**config.mk**
```make
export PLATFORM = ihp-sg13g2
export DESIGN_NAME = instr_fetch
export DESIGN_NICKNAME = d
export VERILOG_FILES = /design/src/rtl/instr_fetch.sv
export SDC_FILE = /design/constraint.sdc
export NUM_CORES = 1
export LEC_CHECK = 0
export ABC_AREA = 1
export BUFFER_PORTS_ARGS = -buffer_cell sg13g2_buf_2
export CORE_UTILIZATION = 50
export DETAILED_ROUTE_END_ITERATION = 10
export GPL_TIMING_DRIVEN = 0
export PLACE_DENSITY_LB_ADDON = 0.12
export SYNTH_ARGS = -nofsm -noshare
export SYNTH_HDL_FRONTEND = slang
export SYNTH_SLANG_ARGS = --single-unit
```
**constraint.sdc**
```tcl
create_clock -name clk -period 3.6 [get_ports clk]
set_input_delay 0.54 -clock clk [delete_from_list [all_inputs] [get_ports clk]]
set_output_delay 0.54 -clock clk [all_outputs]
set_load 0.1 [all_outputs]
```
**src/rtl/instr_fetch.sv**
```systemverilog
// Instruction fetch stage: PC, imem request/ack handshake, one registered output
// slot with a one-entry skid buffer, and flush/refetch on branch redirect.
//
// state | meaning
// ------+-----------------------------------------------------------------
// START | first cycle after reset, no request yet
// FETCH | request at req_addr_q is on the bus
// FULL  | output slot and skid both hold instructions, request paused
// KILL  | wrong-path request still awaiting ack; data will be dropped
module instr_fetch #(
    parameter logic [31:0] RESET_PC = 32'h0040_0000,
    parameter logic [31:0] NOP      = 32'h0000_0000
) (
    input  logic        clk,
    input  logic        reset_n,
    output logic        imem_req,
    output logic [31:0] imem_addr,
    input  logic        imem_ack,
    input  logic [31:0] imem_rdata,
    input  logic        stall,
    input  logic        redirect,
    input  logic [31:0] redirect_pc,
    output logic [31:0] instr,
    output logic        instr_valid,
    output logic [31:0] instr_pc,
    output logic [31:0] pc_plus4
);

    typedef enum logic [1:0] {
        START = 2'd0,
        FETCH = 2'd1,
        FULL  = 2'd2,
        KILL  = 2'd3
    } state_t;

    state_t      state_q;
    logic        req_q;
    logic [31:0] req_addr_q;
    logic [31:0] pend_pc_q;
    logic [31:0] skid_instr_q;
    logic [31:0] skid_pc_q;
    logic        skid_valid_q;
    logic [31:0] instr_q;
    logic        instr_valid_q;
    logic [31:0] instr_pc_q;
    logic [31:0] pc_plus4_q;

    logic [31:0] redirect_tgt;
    logic        slot_free;
    logic [31:0] req_addr_inc;

    assign redirect_tgt = redirect_pc & 32'hFFFF_FFFC;
    assign slot_free    = !instr_valid_q || !stall;
    assign req_addr_inc = req_addr_q + 32'd4;

    always_ff @(posedge clk or negedge reset_n) begin
        if (!reset_n) begin
            state_q       <= START;
            req_q         <= 1'b0;
            req_addr_q    <= RESET_PC;
            pend_pc_q     <= 32'd0;
            skid_instr_q  <= NOP;
            skid_pc_q     <= 32'd0;
            skid_valid_q  <= 1'b0;
            instr_q       <= NOP;
            instr_valid_q <= 1'b0;
            instr_pc_q    <= 32'd0;
            pc_plus4_q    <= 32'd0;
        end else if (redirect) begin
            instr_q       <= NOP;
            instr_valid_q <= 1'b0;
            skid_valid_q  <= 1'b0;
            req_q         <= 1'b1;
            // An unacked request must stay on the bus; its data gets dropped in KILL.
            if (req_q && !imem_ack) begin
                pend_pc_q <= redirect_tgt;
                state_q   <= KILL;
            end else begin
                req_addr_q <= redirect_tgt;
                state_q    <= FETCH;
            end
        end else begin
            case (state_q)
                START: begin
                    state_q <= FETCH;
                    req_q   <= 1'b1;
                end
                FETCH: begin
                    if (imem_ack) begin
                        req_addr_q <= req_addr_inc;
                        if (slot_free) begin
                            instr_q       <= imem_rdata;
                            instr_pc_q    <= req_addr_q;
                            pc_plus4_q    <= req_addr_inc;
                            instr_valid_q <= 1'b1;
                        end else begin
                            skid_instr_q <= imem_rdata;
                            skid_pc_q    <= req_addr_q;
                            skid_valid_q <= 1'b1;
                            state_q      <= FULL;
                            req_q        <= 1'b0;
                        end
                    end else if (slot_free && instr_valid_q) begin
                        instr_q       <= NOP;
                        instr_valid_q <= 1'b0;
                    end
                end
                FULL: begin
                    if (!stall) begin
                        instr_q       <= skid_instr_q;
                        instr_pc_q    <= skid_pc_q;
                        pc_plus4_q    <= skid_pc_q + 32'd4;
                        instr_valid_q <= skid_valid_q;
                        skid_valid_q  <= 1'b0;
                        state_q       <= FETCH;
                        req_q         <= 1'b1;
                    end
                end
                KILL: begin
                    if (imem_ack) begin
                        req_addr_q <= pend_pc_q;
                        state_q    <= FETCH;
                    end
                end
                default: begin
                    state_q <= START;
                    req_q   <= 1'b0;
                end
            endcase
        end
    end

    assign imem_req    = req_q;
    assign imem_addr   = req_addr_q;
    assign instr       = instr_q;
    assign instr_valid = instr_valid_q;
    assign instr_pc    = instr_pc_q;
    assign pc_plus4    = pc_plus4_q;

endmodule

```
==> Word level (Yosys, flattened, before mapping) <==
Cells that the tools add are included.
{ "word_totals": {"mem_bits_rw": 0, "memories": 0, "word_cells": 89, "reg_bits": 227, "output_inout_bits": 130, "latch_bits": 0, "rom_bits": 0} }
{ "op_classes": {"n_div": 0, "n_lt_le_gt_ge": 0, "eq_ne": 13, "n_addsub": 2, "n_reduce_logical": 19, "mux": 42, "n_mul": 0, "n_bitwise": 2, "n_shift": 0} }
{ "op_table": {"columns": ["op", "count"], "rows": [
  ["$mux 32", 15],
  ["$pmux 32 s2", 4],
  ["$add 32x3->32 const B", 2],
  ["$reduce_and 4->1", 6],
  ["$mux 1", 13],
  ["$mux 2", 6],
  ["$ne 3x3->1 const B", 4],
  ["$ne 2x2->1 const B", 4],
  ["$ne 4x4->1 const B", 2],
  ["$pmux 2 s4", 1],
  ["$reduce_bool 3->1", 2],
  ["$reduce_and 5->1", 1],
  ["$eq 2x2->1 const B", 2],
  ["$pmux 1 s2", 2],
  ["$reduce_bool 4->1", 1],
  ["$logic_not 1->1", 3],
  ["$pmux 1 s3", 1],
  ["$eq 2x1->1 const B", 1],
  ["$logic_and 1x1->1", 2],
  ["$logic_not 2->1", 1],
  ["$not 1->1", 2],
  ["$reduce_and 2->1", 1],
  ["$reduce_bool 2->1", 1],
  ["$logic_or 1x1->1", 1]
]} }

==> Logic depth before layout (Yosys ltp) <==
Gate-level depths: netlist of run 1.
{ "depth": {"word_depth": 7, "mapped_depth": 18, "depth_no_buf": 17} }

==> Least setup slack after synthesis of run 1 <==
OpenSTA, ideal clock, no wires.
{ "synth_timing": {"kind": "flip-flop to flip-flop", "from": "reg req_addr_q[2] (netlist: imem_addr[2])", "to": "reg pc_plus4_q[29] (netlist: pc_plus4[29])", "required_time_ns": 3.478, "path_stages_with_launch": 15, "n_path_buf": 0, "setup_ns": 0.122, "path_slack_ns": 0.655, "arrival_time_ns": 2.823, "path_cell_list": "dfrbpq_1 nand3_1 nor3_2 nand4_1 nor3_2 nand4_1 nor3_2 nand4_1 nor3_2 nand4_1 nor3_2 nand3_1 xnor2_1 o21ai_1 nand2_1"} }
{ "synth_between": {"elab_chain_cells": 4} }
{ "synth_lines": {"columns": ["element", "line", "rtl"], "rows": [
  ["start: declaration", "38", "logic [31:0] req_addr_q;"],
  ["start signal: assignment", "79", "req_addr_q <= redirect_tgt;"],
  ["start signal: assignment", "90", "req_addr_q <= req_addr_inc;"],
  ["start signal: assignment", "121", "req_addr_q <= pend_pc_q;"],
  ["$add 32x3->32", "54", "assign req_addr_inc = req_addr_q + 32'd4;"],
  ["$mux 32", "91", "if (slot_free) begin"],
  ["$mux 32", "89", "if (imem_ack) begin"],
  ["$pmux 32 s2", "83", "case (state_q)"],
  ["end signal: assignment", "94", "pc_plus4_q <= req_addr_inc;"],
  ["end signal: assignment", "112", "pc_plus4_q <= skid_pc_q + 32'd4;"],
  ["end: declaration", "46", "logic [31:0] pc_plus4_q;"]
]} }
No other way between the ends. The select of a mux whose other input is x is not followed.
A chain may end at the register's enable or synchronous reset.

==> Worst setup path after layout of run 1 <==
{ "layout_timing": {"from": "reg req_addr_q[2] (netlist: imem_addr[2])", "to": "reg pc_plus4_q[30] (netlist: pc_plus4[30])"} }
Same word-level chain as after synthesis.

==> metrics.txt, run 1 <==
number of global-route vias before repair 9,788; IR drop worst, VDD 10.7 mV; Hold WS 0.285 ns; fmax 0.313 GHz; port buffer count 189; Cell Rows 51; die area 53,200 um^2; DP Wirelength 37,800 um; dpl ws 0.236 ns; top cells by area, synth dfrbpq_1 (56%), o21ai_1 (8.3%), nand2_1 (6.6%); slew at the pin closest to its max-slew limit 0.330 ns; deepest clock path buffer count 3; Setup TNS 0 ns; clk sinks 219; RSZ-0062 raised after global routing false; final wirelength 47,000 um; Congestion Overflow GR 0; area grow syn2layout 20.9%; first-pass GRT wire length 71,300 um; Hold Vio Cnt, Final 0; final cell count without fillers 1,464; Metal2 WL 22,500 um; WL Metal4 660 um; clock slew at reported path FFs 0.03 ns; antenna violations before repair 0; Final min period 3.20 ns; Starting DRT DRC Count 502; HP Class reg2reg; Core Box Area 37,700 um^2; Placed Cells 1,428; placer congestion estimate 0.522; final worst-path cycle share 88.8%; H-tree depth 2; status finished, final reports clean; CTS tree done; Root Driver buf_8; Filler cells 1,973; # Taps 0; DRC violations left 0; CTS Buf Count 33; P_leak 1.05 uW; CP Capture Type register; starting density of the core 50.8%; Die H 231 um; synthesized flop and latch total 219; fin nets 1,534; WP data required 3.78 ns; Multi-input gate area 7190 um^2; Yosys top cell by area dfrbpq_1; slew margin rel. 86.9%; mux contribution to synthesized area 5.50%; Gate Count Post-Synth 1,123; Seq/Total Area, Yosys 56.0%; Via density 6.19; post-route ant nets 0; wire per inst 32.1 um; largest family of logic cells by synthesized area compound AO/OA/AOI/OAI gates; Metal3 wire length 23,700 um; critical path class reg2reg; critical path's most frequent cell nor3_2; crit path cell chain nand3_1 -> nor3_2 -> nand4_1 -> nor3_2 -> nand4_1 -> buf_4 -> nor3_2 -> nand4_1 -> nor3_2 -> nand4_1 -> nor3_2 -> nand2_1 -> xnor2_1 -> nand2b_1 -> nand3_1 -> nand2_1; Crit-path slowest cell nand4_1; critical path peak fanout 7; worst-skew pair later-pin latency 0.30 ns; setup ws final 0.402 ns; number of synthesis warnings 1; complex-gate fraction of the synthesized area 16.0%; max-fanout violation count 0; startpoint types register; Cell Area, Synth 19,100 um^2; router iterations before antenna repair 4; commonest non-fill, non-tap cell in the layout dfrbpq_1; CP max stage delay 0.27 ns; antenna cell count 0; final slew viol count 0; GRT Util Overall 11.6%; PwrDens 441 nW/um^2; Simple-Gate Fraction of Synth Area 13.9%; sequential cell area 10,700 um^2; Clock Skew 0.00714 ns; Netlist cell types 24; Max Cap Viol 0; XOR/XNOR share of the synthesized area 2.20%; top cell type's share of synthesized area 56.0%; final setup fails 0; CP Data Arrival Time 3.38 ns; ys flop type dfrbpq_1; share of cells above drive strength 1 16.6%; I/O pins 199; vias 9,069; largest net degree at the start of global routing 9; # resized after CTS 0; syn_area_per_cell 17.1 um^2; die width 231 um; most frequent cells in the layout dfrbpq_1 (219), buf_2 (192), buf_1 (191)
==> logic make-up (layout without fill, tap and decap cells) <==
group / count (synthesis) / in the layout
compound gates: 311 / 311
buf+inv: 194 / 530
mux: 58 / 58
xor+xnor: 29 / 29
simple gates: 311 / 311
other cells: 1 / 6
flops: 219 / 219
==> per-stage QoR <==
stage | total power (uW) | instance area (um^2) | util [%]
final | 10200 | 23200 | 61.5
after global routing | 10600 | 23200 | 61.5
after CTS | 10200 | 23100 | 61.4
after detailed placement | 8270 | 21700 | 57.6
after global placement | 8190 | 20900 | 55.5
after floorplan | 7320 | 19200 | -
==> state kept, by name, summed over array words and instances (netlist names) <==
register / cells
instr_pc: 30
imem_req: 1
skid_instr_q: 32
pend_pc_q: 30
state_q: 2
skid_valid_q: 1
skid_pc_q: 30
instr: 32
imem_addr: 30
pc_plus4: 30
instr_valid: 1
==> cells in the mapped netlist (all sizes together), types with 7 or more instances <==
cell type / count
a21oi: 48
a221oi: 20
a22oi: 66
buf: 82
dfrbpq: 219
inv: 112
mux2: 58
nand2: 173
nand2b: 9
nand3: 17
nand3b: 32
nand4: 10
nor2: 26
nor2b: 7
nor3: 32
o21ai: 175
xnor2: 27
==> worst max-delay path: cells and delay by family, from the launching register on <==
kind          cells  cell delay (ns)
simple gates     14             2.56
xor+xnor          1             0.16
flops             1             0.24
buf+inv           1             0.11
==> final timing paths <==
path | from | to | slack [ns] | cells past startpoint
setup / recovery | imem_addr[2]$_DFFE_PN0P_ | pc_plus4[30]$_DFFE_PN0P_ | 0.40 | 16
hold reg to reg | instr_pc[31]$_DFFE_PN0P_ | instr_pc[31]$_DFFE_PN0P_ | 0.28 | 2
setup reg to reg | imem_addr[2]$_DFFE_PN0P_ | pc_plus4[30]$_DFFE_PN0P_ | 0.40 | 16
max in group asynchronous | reset_n | instr[7]$_DFFE_PN0P_ | 2.08 | 6
min in group asynchronous | reset_n | skid_instr_q[20]$_DFFE_PN0P_ | 0.77 | 3
hold / removal | instr_pc[31]$_DFFE_PN0P_ | instr_pc[31]$_DFFE_PN0P_ | 0.28 | 2
==> power breakdown <==
part | internal, uW | switching, uW | total, uW
logic | 786 | 2710 | 3490
clock network | 1270 | 699 | 1970
registers | 4400 | 348 | 4750
==> cell type report <==
class	count	share of cell area (%)
inverters	112	2.69
plain buffers	82	2.59
repair buffers	302	11.0
clock buffers	34	6.19
multi-input cells	709	31.0
flip-flops and latches	219	46.3
tie cells	6	0.188
==> metal layers <==
| metal | GRT usage [%] | vias to the layer above | share of wire (%) |
|---|---|---|---|
| Metal5 | 0.0643 | - | 0.16 |
| Metal4 | 0.0163 | 2 | 1.4 |
| Metal3 | 20.9 | 148 | 50 |
| Metal2 | 25.7 | 4218 | 48 |
| Metal1 | - | 4701 | - |
==> timing repair <==
item | CTS | global route
endpoints found under the setup margin | 0 | 1
setup buffers | 0 | 2
hold buffers | 0 | 0
No activity file was read; power rests on OpenSTA's default activity.
==> inputs of run 2 (changes only) <==
--- a/config.mk
+++ b/config.mk
@@ -9,7 +9,6 @@
 export BUFFER_PORTS_ARGS = -buffer_cell sg13g2_buf_2
 export CORE_UTILIZATION = 50
 export DETAILED_ROUTE_END_ITERATION = 10
-export GPL_TIMING_DRIVEN = 0
 export PLACE_DENSITY_LB_ADDON = 0.12
 export SYNTH_ARGS = -nofsm -noshare
 export SYNTH_HDL_FRONTEND = slang
==> run 2 against run 1 <==
Critical endpoint unchanged. Non-clock buffer count is 56 lower. Die area stayed put. Register-to-register slack worse by 0.03 ns. Sequential power is 0.8% higher. Critical path type unchanged. Total power is 0.90% lower. Flip-flop and latch count stayed put. Worst hold slack better by 0.00093 ns. Design area is 1.8% lower.
==> metrics.txt, run 2 (synthesized netlist as in run 1, its figures left out) <==
slew at the pin closest to its max-slew limit 0.405 ns; post-route ant nets 0; Cell Rows 51; fin nets 1,478; slew margin rel. 83.8%; WP data required 3.78 ns; commonest non-fill, non-tap cell in the layout dfrbpq_1; worst setup path end pc_plus4[30]$_DFFE_PN0P_; hold_buf cts 0; die width 231 um; critical path class reg2reg; Clock Skew 0.00648 ns; DRC violations left 0; clk sinks 219; Die H 231 um; Core Box Area 37,700 um^2; share of cells above drive strength 1 17.2%; Filler cells 1,966; router iterations before antenna repair 4; postcts setup bufs 0; port buffer count 190; Final min period 3.22 ns; setup ws final 0.377 ns; final worst-path cycle share 89.5%; I/O pins 199; Worst R2R End pc_plus4[30]$_DFFE_PN0P_; Starting DRT DRC Count 481; Root Driver buf_8; wire per inst 28.9 um; Hold Vio Cnt, Final 0; worst-skew pair later-pin latency 0.30 ns; Reg2Reg Setup Slack 0.38 ns; RR Startpoint imem_addr[2]$_DFFE_PN0P_; IR drop worst, VDD 14.3 mV; dpl ws 0.465 ns; antenna cell count 0; GRT Util Overall 9.87%; HP Class reg2reg; Max Cap Viol 0; DP Wirelength 32,500 um; number of global-route vias before repair 9,199; clock slew at reported path FFs 0.03 ns; H-tree depth 2; crit path from imem_addr[2]$_DFFE_PN0P_; starting density of the core 50.8%; CTS Buf Count 33; CTS tree done; final wirelength 40,800 um; antenna violations before repair 0; reg2reg path depth 15; status finished, final reports clean; max-fanout violation count 0; CP Capture Type register; placer congestion estimate 0.527; P_leak 1.07 uW; vias 8,651; # Taps 0; # resized after CTS 0; largest net degree at the start of global routing 9; RSZ-0062 raised after global routing false; deepest clock path buffer count 3; first-pass GRT wire length 62,400 um; critical path peak fanout 7; Via density 6.14; Setup TNS 0 ns; final setup fails 0; PwrDens 445 nW/um^2; Hold WS 0.286 ns; fmax 0.310 GHz; die area 53,200 um^2; final slew viol count 0; Congestion Overflow GR 0; area grow syn2layout 18.8%; CP Data Arrival Time 3.41 ns; most frequent cells in the layout dfrbpq_1 (219), buf_2 (192), o21ai_1 (175); total power 10,100 uW; startpoint types register
## run 2: worst max-delay path: stages (launching register included)
cell      delay (ns)
dfrbpq_1        0.25
nand3_1         0.24
nor3_2          0.18
nand4_1         0.26
nor3_2          0.20
nand4_1         0.37
nor3_2          0.21
nand4_1         0.25
nor3_2          0.18
nand4_1         0.25
nor3_2          0.26
nand2_1         0.11
xnor2_1         0.13
nand2b_1        0.10
nand3_1         0.08
nand2_1         0.04
## run 2: area by class of cell
class	count	area [um^2]	area share [%]
Sequential cell	219	10700	47.2
Tie cell	6	43.5	0.191
Multi-Input combinational cell	709	7190	31.6
Clock buffer	34	1430	6.30
Timing Repair Buffer	328	2730	12.0
Inverter	112	622	2.74
## run 2: worst min path at each step
stage                             startpoint                       end  slack (ns)  cells after the start
finish               instr_pc[8]$_DFFE_PN0P_   instr_pc[8]$_DFFE_PN0P_        0.29                      2
global route         instr_pc[7]$_DFFE_PN0P_   instr_pc[7]$_DFFE_PN0P_        0.30                      2
CTS                 pc_plus4[18]$_DFFE_PN0P_  pc_plus4[18]$_DFFE_PN0P_        0.29                      2
detailed placement   instr_pc[8]$_DFFE_PN0P_   instr_pc[8]$_DFFE_PN0P_        0.28                      2
global placement    instr_pc[14]$_DFFE_PN0P_  instr_pc[14]$_DFFE_PN0P_        0.28                      2
floorplan           skid_valid_q$_DFFE_PN0P_  skid_valid_q$_DFFE_PN0P_        0.27                      2
## run 2: layer usage
metal   wire [um]  global-route usage [%]  vias to the layer above  share of wire, %
Metal1          -                       -                     4579                 -
Metal2      19100                    21.4                     3984                47
Metal3      21000                    18.3                       88                52
Metal4        618                       0                        0               1.5
Metal5          0                       0                        -                 0
## run 2: power by group
| part | internal [uW] | switching (uW) |
|---|---|---|
| combinational | 765 | 2610 |
| sequential | 4410 | 383 |
| clock | 1270 | 690 |
| total | 6440 | 3680 |
## run 2: through the flow
| stage | utilization (%) | cells | instance area, um^2 |
|---|---|---|---|
| 6_report | 60.4 | 1408 | 22700 |
| 3_3_place_gp | 56.6 | 1374 | 21300 |
| 4_1_cts | 60.4 | 1408 | 22700 |
| 3_5_place_dp | 56.6 | 1374 | 21300 |
| 2_1_floorplan | - | 1128 | 19200 |
| 5_1_grt | 60.4 | 1408 | 22700 |
==> inputs of run 3 (changes only) <==
--- a/config.mk
+++ b/config.mk
@@ -7,7 +7,8 @@
 export LEC_CHECK = 0
 export ABC_AREA = 1
 export BUFFER_PORTS_ARGS = -buffer_cell sg13g2_buf_2
-export CORE_UTILIZATION = 50
+export CORE_UTILIZATION = 30
+export CTS_BUF_LIST = sg13g2_buf_8
 export DETAILED_ROUTE_END_ITERATION = 10
 export PLACE_DENSITY_LB_ADDON = 0.12
 export SYNTH_ARGS = -nofsm -noshare
==> run 3 against run 2 <==
Combinational power hardly changed. Flip-flop and latch count unchanged. Design area is 2.8% lower. Worst setup slack gained 0.13 ns. Register-to-register slack improved by 0.13 ns. Critical path type unchanged.
==> metrics.txt, run 3 (synthesized netlist as in run 1, its figures left out) <==
fmax 0.323 GHz; Max Cap Viol 0; # resized after CTS 0; Final min period 3.10 ns; Starting DRT DRC Count 329; final worst-path cycle share 86.0%; CTS tree done; first-pass GRT wire length 68,700 um; max-fanout violation count 0; GRT Util Overall 7.23%; CP max stage delay 0.30 ns; placer congestion estimate 0.514; Hold Vio Cnt, Final 0; vias 8,574; Filler cells 4,142; Congestion Overflow GR 0; deepest clock path buffer count 3; final wirelength 46,100 um; hold_buf cts 0; DRC violations left 0; clock slew at reported path FFs 0.03 ns; critical path's most frequent cell nor3_2; commonest non-fill, non-tap cell in the layout dfrbpq_1; critical path class reg2reg; P_leak 2.63 uW; Via density 6.08; clk sinks 219; HP Class reg2reg; # Taps 0; antenna cell count 0; wire per inst 32.7 um; postcts setup bufs 0; Crit-path slowest cell nand4_1; die width 288 um; most frequent cells in the layout dfrbpq_1 (219), buf_2 (191), o21ai_1 (175); CTS Buf Count 33; startpoint types register; Cell Rows 66; starting density of the core 30.5%; Core Box Area 62,900 um^2; CP Data Arrival Time 3.26 ns; crit path cell chain nand3_1 -> nor3_2 -> nand4_1 -> nor3_2 -> nand4_1 -> nor3_2 -> nand4_1 -> nor3_2 -> nand4_1 -> nor3_2 -> nand2_1 -> xnor2_1 -> nand2b_1 -> nand3_1 -> nand2_1; port buffer count 190; Setup TNS 0 ns; final setup fails 0; I/O pins 199; H-tree depth 2; Bufs and invs on worst path 0; post-route ant nets 0; area grow syn2layout 15.5%; antenna violations before repair 0; DP Wirelength 36,700 um; Clock Skew 0.00874 ns; PwrDens 428 nW/um^2; Final Util 35.2%; router iterations before antenna repair 4; CP Capture Type register; status finished, final reports clean; Top delay family on crit path simple AND/OR/NAND/NOR gates; RSZ-0062 raised after global routing false; share of cells above drive strength 1 17.1%; Die H 288 um; Root Driver buf_8; worst-skew pair later-pin latency 0.28 ns; largest net degree at the start of global routing 9; number of global-route vias before repair 9,504; WP data required 3.76 ns; slew margin rel. 75.9%; final slew viol count 0; die area 82,700 um^2; fin nets 1,480; critical path peak fanout 7; IR drop worst, VDD 5.20 mV; slew at the pin closest to its max-slew limit 0.603 ns
## run 3: changes by cell type in the layout (fill, tap and decap cells not counted), sizes merged
cell  previous run  this run
inv            112       114
buf            362       363
## run 3: cell type report
| type | instances | area (um^2) | area share [%] |
|---|---|---|---|
| Tie cell | 6 | 43.5 | 0.197 |
| Multi-Input combinational cell | 709 | 7190 | 32.5 |
| Timing Repair Buffer | 330 | 2740 | 12.4 |
| Clock inverter | 2 | 16.3 | 0.0738 |
| Clock buffer | 33 | 778 | 3.52 |
| Inverter | 112 | 622 | 2.81 |
| Sequential cell | 219 | 10700 | 48.5 |
## run 3: path summary, 6_finish.rpt
path / start / to / slack [ns] / cells after the start
worst min-delay path: instr_pc[9]$_DFFE_PN0P_ / instr_pc[9]$_DFFE_PN0P_ / 0.29 / 2
worst max-delay path: imem_addr[2]$_DFFE_PN0P_ / pc_plus4[30]$_DFFE_PN0P_ / 0.50 / 15
worst min register to register: instr_pc[9]$_DFFE_PN0P_ / instr_pc[9]$_DFFE_PN0P_ / 0.29 / 2
max in group asynchronous: reset_n / pc_plus4[17]$_DFFE_PN0P_ / 2.04 / 5
worst max register to register: imem_addr[2]$_DFFE_PN0P_ / pc_plus4[30]$_DFFE_PN0P_ / 0.50 / 15
min in group asynchronous: reset_n / skid_instr_q[17]$_DFFE_PN0P_ / 0.54 / 1
## run 3: tightest hold or removal path, cell delays in order (launching register included)
cell      delay (ns)
dfrbpq_1        0.18
nand2_1         0.04
o21ai_1         0.04
## run 3: metal layers
metal	GRT usage (%)	vias up	wire length, um
Metal3	12.9	57	22400
Metal4	0	6	407
Metal2	16.3	3908	23300
Metal5	0	-	27
Metal1	-	4603	-
## run 3: through the flow
stage	cells	cell area [um^2]	total power, uW	hold slack, ns	setup WS (ns)
after CTS	1411	22100	9570	0.292	0.451
final	1411	22100	9480	0.285	0.503
after global placement	1376	21300	8240	0.279	0.528
after global routing	1411	22100	9910	0.301	0.0948
after detailed placement	1376	21300	8250	0.281	0.470
after floorplan	1128	19200	7320	0.267	0.655
## run 3: power breakdown
part / internal, uW / switching, uW
clock: 680 / 627
sequential: 4400 / 363
combinational: 766 / 2640
total: 5840 / 3630
